File: src/rtl/uart_pkg.sv
// Shared UART definitions: transmit FSM states, default byte/FIFO sizing and
// the pointer-width helper used by the transmit buffer.
package uart_pkg;

    typedef enum logic [1:0] {
        IDLE      = 2'd0,
        LAUNCH    = 2'd1,
        WAIT_BUSY = 2'd2,
        WAIT_DONE = 2'd3
    } tx_state_t;

    localparam int UART_WIDTH = 8;
    localparam int UART_DEPTH = 16;

    function automatic int ptr_width(input int depth);
        return (depth > 1) ? $clog2(depth) : 1;
    endfunction

    localparam int UART_PTR_W = ptr_width(UART_DEPTH);

endpackage

File: src/rtl/sync_fifo.sv
// Circular byte FIFO with registered full/empty flags and a sticky overflow flag.
// Full is judged at the start of the cycle: a push while full is always dropped.
module sync_fifo
    import uart_pkg::*;
#(
    parameter int WIDTH = UART_WIDTH,
    parameter int DEPTH = UART_DEPTH,
    localparam int PTR_W = ptr_width(DEPTH),
    localparam int CNT_W = PTR_W + 1
) (
    input  logic             clk_i,
    input  logic             reset_i,
    input  logic             push_i,
    input  logic [WIDTH-1:0] push_data_i,
    input  logic             pop_i,
    output logic [WIDTH-1:0] pop_data_o,
    output logic             full_o,
    output logic             empty_o,
    output logic [CNT_W-1:0] count_o,
    output logic             overflow_o
);

    logic [WIDTH-1:0] mem_q [DEPTH];
    logic [PTR_W-1:0] wr_ptr_q, wr_ptr_d;
    logic [PTR_W-1:0] rd_ptr_q, rd_ptr_d;
    logic [CNT_W-1:0] count_q, count_d;
    logic             full_q, full_d;
    logic             empty_q, empty_d;
    logic             ovf_q, ovf_d;
    logic             do_push, do_pop;

    assign do_push = push_i & ~full_q;
    assign do_pop  = pop_i & ~empty_q;

    always_comb begin
        wr_ptr_d = wr_ptr_q;
        rd_ptr_d = rd_ptr_q;
        count_d  = count_q;
        ovf_d    = ovf_q | (push_i & full_q);
        if (do_push) wr_ptr_d = wr_ptr_q + 1'b1;
        if (do_pop)  rd_ptr_d = rd_ptr_q + 1'b1;
        case ({do_push, do_pop})
            2'b10:   count_d = count_q + 1'b1;
            2'b01:   count_d = count_q - 1'b1;
            default: count_d = count_q;
        endcase
        // Flags come from the next-state count so they are valid the cycle it lands.
        full_d  = (count_d == CNT_W'(DEPTH));
        empty_d = (count_d == '0);
    end

    always_ff @(posedge clk_i) begin
        if (reset_i) begin
            wr_ptr_q <= '0;
            rd_ptr_q <= '0;
            count_q  <= '0;
            full_q   <= 1'b0;
            empty_q  <= 1'b1;
            ovf_q    <= 1'b0;
        end else begin
            wr_ptr_q <= wr_ptr_d;
            rd_ptr_q <= rd_ptr_d;
            count_q  <= count_d;
            full_q   <= full_d;
            empty_q  <= empty_d;
            ovf_q    <= ovf_d;
        end
    end

    always_ff @(posedge clk_i) begin
        if (do_push) mem_q[wr_ptr_q] <= push_data_i;
    end

    assign pop_data_o = mem_q[rd_ptr_q];
    assign full_o     = full_q;
    assign empty_o    = empty_q;
    assign count_o    = count_q;
    assign overflow_o = ovf_q;

endmodule

File: src/rtl/uart_tx_fifo.sv
// Transmit buffer in front of the UART: queues host bytes and launches them one
// at a time on DataIN/EN, pacing each launch on the UART's TxReady handshake.
module uart_tx_fifo
    import uart_pkg::*;
#(
    parameter int WIDTH       = UART_WIDTH,
    parameter int DEPTH       = UART_DEPTH,
    parameter int ACK_TIMEOUT = 16,
    localparam int CNT_W = ptr_width(DEPTH) + 1,
    localparam int TMR_W = $clog2(ACK_TIMEOUT + 1)
) (
    input  logic             CLK,
    input  logic             Reset,
    input  logic             WrEN,
    input  logic [WIDTH-1:0] WrData,
    output logic             Full,
    output logic             Empty,
    output logic [CNT_W-1:0] Count,
    output logic             Overflow,
    input  logic             TxReady,
    output logic [WIDTH-1:0] DataIN,
    output logic             EN,
    output tx_state_t        StateDbg
);

    // Handshake: a byte is offered only while TxReady=1 (UART idle). EN is a
    // single-cycle strobe with DataIN valid; the UART acknowledges by dropping
    // TxReady and signals completion by raising it again.

    tx_state_t        state_q, state_d;
    logic [TMR_W-1:0] timer_q, timer_d;
    logic [WIDTH-1:0] data_q, data_d;
    logic             en_q, en_d;
    logic             pop;
    logic [WIDTH-1:0] head;

    sync_fifo #(
        .WIDTH (WIDTH),
        .DEPTH (DEPTH)
    ) u_fifo (
        .clk_i       (CLK),
        .reset_i     (Reset),
        .push_i      (WrEN),
        .push_data_i (WrData),
        .pop_i       (pop),
        .pop_data_o  (head),
        .full_o      (Full),
        .empty_o     (Empty),
        .count_o     (Count),
        .overflow_o  (Overflow)
    );

    always_comb begin
        state_d = state_q;
        timer_d = timer_q;
        data_d  = data_q;
        pop     = 1'b0;
        case (state_q)
            IDLE: begin
                if (!Empty && TxReady) begin
                    pop     = 1'b1;
                    data_d  = head;
                    state_d = LAUNCH;
                end
            end
            LAUNCH: begin
                timer_d = '0;
                state_d = WAIT_BUSY;
            end
            WAIT_BUSY: begin
                // A UART that never acknowledges must not stall the queue forever.
                if (!TxReady) begin
                    state_d = WAIT_DONE;
                end else if (timer_q == TMR_W'(ACK_TIMEOUT - 1)) begin
                    state_d = IDLE;
                end else begin
                    timer_d = timer_q + 1'b1;
                end
            end
            WAIT_DONE: begin
                if (TxReady) state_d = IDLE;
            end
            default: state_d = IDLE;
        endcase
        en_d = (state_d == LAUNCH);
    end

    always_ff @(posedge CLK) begin
        if (Reset) begin
            state_q <= IDLE;
            timer_q <= '0;
            data_q  <= '0;
            en_q    <= 1'b0;
        end else begin
            state_q <= state_d;
            timer_q <= timer_d;
            data_q  <= data_d;
            en_q    <= en_d;
        end
    end

    assign DataIN   = data_q;
    assign EN       = en_q;
    assign StateDbg = state_q;

endmodule

File: config.mk
export PLATFORM = ihp-sg13g2
export DESIGN_NAME = uart_tx_fifo
export DESIGN_NICKNAME = d
export VERILOG_FILES = /design/src/rtl/uart_pkg.sv /design/src/rtl/sync_fifo.sv /design/src/rtl/uart_tx_fifo.sv
export SDC_FILE = /design/constraint.sdc
export NUM_CORES = 1
export LEC_CHECK = 0
export ABC_AREA = 1
export BUFFER_PORTS_ARGS = -buffer_cell sg13g2_buf_2
export CAP_MARGIN = 30
export CORE_MARGIN = 20
export CORE_UTILIZATION = 65
export DETAILED_ROUTE_END_ITERATION = 10
export GPL_TIMING_DRIVEN = 1
export PLACE_DENSITY = 0.87
export SYNTH_ARGS = -nofsm -noshare
export SYNTH_HDL_FRONTEND = slang
export SYNTH_SLANG_ARGS = --single-unit
File: constraint.sdc
create_clock -name CLK -period 2.45 [get_ports CLK]
set_input_delay 0.1225 -clock CLK [delete_from_list [all_inputs] [get_ports CLK]]
set_output_delay 0.1225 -clock CLK [all_outputs]
set_load 0.1 [all_outputs]
==> metrics.cfg, run 1 <==
[clocking]
path_clk_slew_ps = 30
cts_tree = built
cts.repair.resized = 0
clockBufferDepth = 3
root_buffer = buf_8
numCtsBuffers = 49
cts.sinks = 160
clk_latency_ps = 370
htree_levels = 5

[floorplan]
die_height_um = 185
core_um2 = 20300
num_rows = 37
tapCellCount = 0
io_pins = 31
dieArea_um2 = 34300
die_w_um = 185
initial_core_util_pct = 67.6

[sta]
slew-limit-headroom_pct = 85.2
post-route-min-period_ps = 1610
setup_tns_ps = 0
worstMarginPinSlew_ps = 370
finalCritPeriodShare_pct = 65.8
finClkSkew_ps = 12.4
rsz0062_at_grt = false
fanout_violations = 1
drv_slew = 0
final-setup-viol-count = 0
hold_violations = 0
clock.fmax_mhz = 620

[min_path]
hold_path_depth = 3
min_path_type = input port to flop
hold_path_startpoint = WrData[1]
holdPathEnd = u_fifo.mem_q[9][1]

[synth]
synth_cell_type_count = 27
ys_ff_latch = 160
synth_seq_area_share_pct = 57.2
synth_ff_type = dfrbpq_1
synth.cells.most_frequent = dfrbpq_1 (160), nand2_1 (153), o21ai_1 (150)
yosysMostFrequentCell = dfrbpq_1
synthTopCellsByArea = dfrbpq_1 (57%), o21ai_1 (9.9%), nand2_1 (8.1%)
synth_top_area_share_pct = 57.2
syn-cell-area_um2 = 13700
yosysTopAreaCell = dfrbpq_1
synth_cells = 830
ys_warn_count = 1
synth_area_per_cell_um2 = 16.5

[layout]
nets = 1108
diodes = 0
drive_gt1_share_pct = 10.7
syn_to_final_growth_pct = 22.1
fin_util_pct = 82.5
fillers = 700

[worst_setup_path]
endpoint_kind = flop
slowest_stage = dfrbpq_1
critPathTopFamily = buffers and inverters
reg2regPathDepth = 11
r2r_setup_slack_ps = 840
crit_top_cell = buf_1
cp_max_fo = 7
worstPathRequired_ps = 2680
worstSetupPathDepth = 11
cp_cell_sequence = buf_1 > nor2_2 > buf_1 > buf_1 > buf_1 > a21oi_1 > nand3_1 > nand3_1 > a21oi_1 > a21oi_1 > nor2_1
critPathArrivalTime_ps = 1850
r2r_end = DataIN[3]
cp_num_buf_inv = 4
r2r_start = u_fifo.rd_ptr_q[0]
cpPeakStageDelay_ps = 240
path_class = flop to flop
start_kind = flop

[routing]
detail-route-antenna-nets = 0
dr.pass1.iters = 5
post-route-drc-count = 0
via_per_inst = 6.10
drt_wl_total_um = 28400
drtIter0Drc = 395
wl_per_cell_um = 26.0
vias = 6678

[global_routing]
overflow = 0
grt_max_degree = 17
grt_pass1_vias = 6388
grt_pass1_wl_um = 43600
grtUsageTotal_pct = 11.2
antenna_found_initial = 0

[placed_design]
dp_hpwl_um = 20200
place.gp.congestion = 0.534
port_buffers = 30

[status]
status = finished, violations left
violations = fanout limit

[power_and_ir_drop]
leakage_nw = 350
power_density_nw_per_um2 = 468
peakVddDrop_v = 0.00803

[flow_run]
maxCapViolCount = 0

## cell families after synthesis
kind of cell / count (synthesis) / share of synthesized area [%]
xor gates and xnor gates: 4 / 0.424
and+or+nand+nor: 340 / 20.5
buffers and inverters: 95 / 5.93
other: 1 / 0.0530
AOI/OAI and AO/OA: 230 / 15.8
DFF: 160 / 57.2
## layer usage
layer | part of all wire [%] | GRT usage (%) | wire [um] | vias up
Metal5 | 0.32 | 0 | 91 | -
Metal4 | 6.8 | 0.396 | 1930 | 11
Metal3 | 41 | 16.6 | 11600 | 318
Metal2 | 52 | 29.5 | 14800 | 3046
Metal1 | - | - | - | 3303
## cell usage in the layout, fill, tap and decap left out, drive strengths merged
| cell type | Yosys | routed |
|---|---|---|
| tiehi | 1 | 160 |
| a21o | 2 | 2 |
| nand2b | 40 | 40 |
| o21ai | 150 | 150 |
| a22oi | 10 | 10 |
| a221oi | 10 | 10 |
| inv | 34 | 34 |
| nand3b | 2 | 2 |
| dfrbpq | 160 | 160 |
| nand3 | 65 | 65 |
| nor4 | 1 | 1 |
| nor2 | 49 | 49 |
| xnor2 | 4 | 4 |
| dlygate4sd3 | 0 | 8 |
| nor2b | 4 | 4 |
| buf | 61 | 158 |
| nor3 | 10 | 10 |
| nand2 | 169 | 169 |
| a21oi | 58 | 58 |
## worst min-delay path: stages
cell,delay (ps)
buf_2,60
inv_1,120
o21ai_1,90
## layout make-up
cell class                 count  area [um2]  share of cell area, %
sequential                   160        7840                   46.8
multi-input combinational    574        5040                   30.1
inverter                      34         207                   1.24
timing repair buffer         117         976                   5.83
tie                          160        1160                   6.94
clock buffer                  49        1500                   8.99
## flip-flops by register name, indices dropped and copies added, names as in the netlist, 2 cells and up
register and count:
u_fifo.rd_ptr_q 4, u_fifo.mem_q 128, DataIN 8, u_fifo.wr_ptr_q 4, u_fifo.count_o 5, StateDbg 2
timer_q 5
## how the worst max path moves through the flow
stage / from / to / slack [ps]
final: u_fifo.rd_ptr_q[0] / DataIN[3] / 840
after global routing: u_fifo.rd_ptr_q[0] / DataIN[3] / 730
after CTS: u_fifo.rd_ptr_q[0] / DataIN[3] / 900
after detailed placement: u_fifo.rd_ptr_q[0] / DataIN[3] / 940
after global placement: u_fifo.rd_ptr_q[0] / DataIN[3] / 1020
after floorplan: u_fifo.full_o / u_fifo.empty_o / 1000
## report_power, final
group	internal [W]	switching, W
sequential	0.00391	0.000141
combinational	0.000293	0.000692
clock	0.00193	0.000854
## per-stage QoR
stage	hold slack (ps)	instances	area [um2]	total power [W]	worst slack (ps)
finish	66.5	1094	16700	0.00783	837
global route	77.6	1094	16700	0.00805	731
CTS	56.8	1094	16700	0.00781	900
detailed placement	272	1037	15100	0.00501	939
global placement	266	1037	15100	0.00499	1020
floorplan	222	989	14900	0.00477	1000
## timing repair
item	in CTS	in global routing
hold buffers	8	0
setup buffers	0	0
endpoints found under the hold margin	17	0
Power figures use the tool's default switching activity.
==> inputs of run 2 (changes only) <==
--- a/config.mk
+++ b/config.mk
@@ -5,14 +5,14 @@
 export SDC_FILE = /design/constraint.sdc
 export NUM_CORES = 1
 export LEC_CHECK = 0
-export ABC_AREA = 1
+export ABC_AREA = 0
 export BUFFER_PORTS_ARGS = -buffer_cell sg13g2_buf_2
 export CAP_MARGIN = 30
 export CORE_MARGIN = 20
-export CORE_UTILIZATION = 65
+export CORE_UTILIZATION = 55
 export DETAILED_ROUTE_END_ITERATION = 10
 export GPL_TIMING_DRIVEN = 1
-export PLACE_DENSITY = 0.87
+export PLACE_DENSITY = 0.78
 export SYNTH_ARGS = -nofsm -noshare
 export SYNTH_HDL_FRONTEND = slang
 export SYNTH_SLANG_ARGS = --single-unit
==> constraint.sdc (replaced) <==
create_clock -name CLK -period 1.3 [get_ports CLK]
set_input_delay 0.065 -clock CLK [delete_from_list [all_inputs] [get_ports CLK]]
set_output_delay 0.065 -clock CLK [all_outputs]
set_load 0.1 [all_outputs]
==> metrics.cfg, run 2 <==
[status]
status = finished, violations left
violations = fanout limit

[sta]
hold_ws_ps = 80.9
post-route-min-period_ps = 1230
worstMarginPinSlew_ps = 284
final-setup-viol-count = 0
fin_ws_ps = 68.8
slew-limit-headroom_pct = 88.7
finClkSkew_ps = 7.79
drv_slew = 0
finalCritPeriodShare_pct = 94.7
clock.fmax_mhz = 812
fanout_violations = 1
hold_violations = 0
rsz0062_at_grt = true

[layout]
design_area_um2 = 16900
largest_reg_flops = 128
fillers = 970
final_common_cell = tiehi
diodes = 0
fin_util_pct = 71.0
mostFrequentLayoutCells = tiehi (160), dfrbpq_1 (157), mux2_1 (128)
regMostFlops = u_fifo.mem_q
nets = 809
drive_gt1_share_pct = 14.9
syn_to_final_growth_pct = 23.5

[synth]
synth-compound-area-share_pct = 2.17
synthMuxAreaShare_pct = 28.2
synth_comb_area_leader = multiplexers
synthTopCellsByArea = dfrbpq_1 (57%), mux2_1 (17%), mux4_1 (11%)
synth-xor-area-share_pct = 1.17
syn-cell-area_um2 = 13700
synth_cells = 532
synth_top_area_share_pct = 57.4
ys_ff_latch = 160
synth_cell_type_count = 32
synth_seq_area_share_pct = 57.4
synth_ff_type = dfrbpq_1
synth.cells.most_frequent = dfrbpq_1 (160), mux2_1 (128), mux4_1 (40)
synth-simple-area-share_pct = 6.07
yosysMostFrequentCell = dfrbpq_1
synth_area_per_cell_um2 = 25.7
ys_warn_count = 1
yosysTopAreaCell = dfrbpq_1

[floorplan]
dieArea_um2 = 39000
num_rows = 40
tapCellCount = 0
core_um2 = 23700
initial_core_util_pct = 57.5
die_w_um = 198
die_height_um = 198
io_pins = 31

[clocking]
cts_tree = built
clk_latency_ps = 370
clockBufferDepth = 3
path_clk_slew_ps = 30
root_buffer = buf_8
cts.sinks = 160
numCtsBuffers = 49
htree_levels = 5

[global_routing]
grt-busiest-layer = Metal2
grtUsageTotal_pct = 8.04
grt_pass1_wl_um = 35800
grt_max_degree = 17
grt_util_metal2_pct = 20.2
antenna_found_initial = 0
overflow = 0
grt_use_metal3_pct = 12.7
grt_use_metal4_pct = 0.0796
grt_pass1_vias = 5033

[flow_run]
maxCapViolCount = 0

[routing]
wl_metal3_um = 10300
dr.pass1.iters = 4
via_per_inst = 5.96
post-route-drc-count = 0
wl_metal4_um = 615
drtIter0Drc = 215
drt_wl_total_um = 23400
wl_metal2_um = 12500
vias = 4742
wl_per_cell_um = 29.4
detail-route-antenna-nets = 0

[placed_design]
dp_hpwl_um = 16600
place_area_um2 = 15100
place.gp.congestion = 0.499
pre_cts_slack_ps = 2.80
port_buffers = 30

[worst_setup_path]
path_class = flop to flop
critPathTopFamily = simple AND/OR/NAND/NOR gates
crit_start = StateDbg[0]
r2r_start = StateDbg[0]
start_kind = flop
cp_cell_sequence = nor2b_2 > and2_2 > buf_2 > nand4_1 > xor2_1 > nor2_1
cp_max_fo = 7
worstPathRequired_ps = 1540
critPathArrivalTime_ps = 1480
endpoint_kind = flop
cp_num_buf_inv = 1
cpPeakStageDelay_ps = 210
slowest_stage = dfrbpq_2

[power_and_ir_drop]
peakVddDrop_v = 0.0198
leakage_nw = 560
power_density_nw_per_um2 = 833
total_power_w = 0.0140

[min_path]
min_path_type = input port to flop
hold_path_startpoint = WrData[0]

## run 2: changes by cell type in the layout (fill, tap and decap cells not counted), sizes merged, moves of 26 or more
| cell | before | now |
|---|---|---|
| o21ai | 150 | 9 |
| nand2 | 169 | 29 |
| mux2 | 0 | 128 |
| nand3 | 65 | 6 |
| mux4 | 0 | 40 |
| a21oi | 58 | 19 |
| nand2b | 40 | 3 |
| inv | 34 | 8 |
## run 2: cell families (layout without fill, tap and decap cells)
kind of cell              after synthesis  in the layout
and+or+nand+nor                        96             96
other                                   1            160
xor gates and xnor gates               11             11
DFF                                   160            160
AOI/OAI and AO/OA                      31             31
buffers and inverters                  65            170
muxes                                 168            168
## run 2: stage by stage
stage               cells  TNS [ps]
floorplan             691         0
global placement      732         0
detailed placement    732         0
CTS                   792         0
global route          796     -97.6
finish                796         0
## run 2: per-layer routing
layer | up-vias | share of wire (%)
Metal1 | 2447 | -
Metal5 | - | 0
Metal4 | 0 | 2.6
Metal3 | 105 | 44
Metal2 | 2190 | 53
## run 2: what timing repair did
action / CTS / global route
hold buffers: 10 / 0
hold endpoints to repair: 38 / 0
pin swaps: 1 / 2
setup endpoints to repair: 1 / 27
setup buffers: 0 / 4
gates resized for setup: 1 / 6
## run 2: path summary, 6_finish.rpt
| check | endpoint | slack [ps] | depth (start not counted) |
|---|---|---|---|
| setup / recovery | u_fifo.rd_ptr_q[3] | 70 | 6 |
| hold / removal | u_fifo.mem_q[14][0] | 80 | 3 |
| hold reg to reg | u_fifo.overflow_o | 280 | 2 |
| setup reg to reg | u_fifo.rd_ptr_q[3] | 70 | 6 |
## run 2: power by group
part	internal, W	switching, W	total [W]
Clock	0.00365	0.00161	0.00527
Combinational	0.000610	0.000696	0.00131
Sequential	0.00727	0.000189	0.00746
Total	0.0115	0.00250	0.0140
## run 2: area by class of cell
class / instances / area [um2] / share of cell area, %
repair buffers: 112 / 1160 / 6.89
inverters: 8 / 43.5 / 0.258
clock buffers: 50 / 1510 / 8.97
flip-flops and latches: 160 / 7840 / 46.5
tie cells: 160 / 1160 / 6.89
multi-input cells: 306 / 5140 / 30.5
## run 2: worst reg2reg max path, stage by stage (launching register included)
cell      delay (ps)
dfrbpq_2         210
nor2b_2          150
and2_2           190
buf_2            150
nand4_1          190
xor2_1           140
nor2_1            70
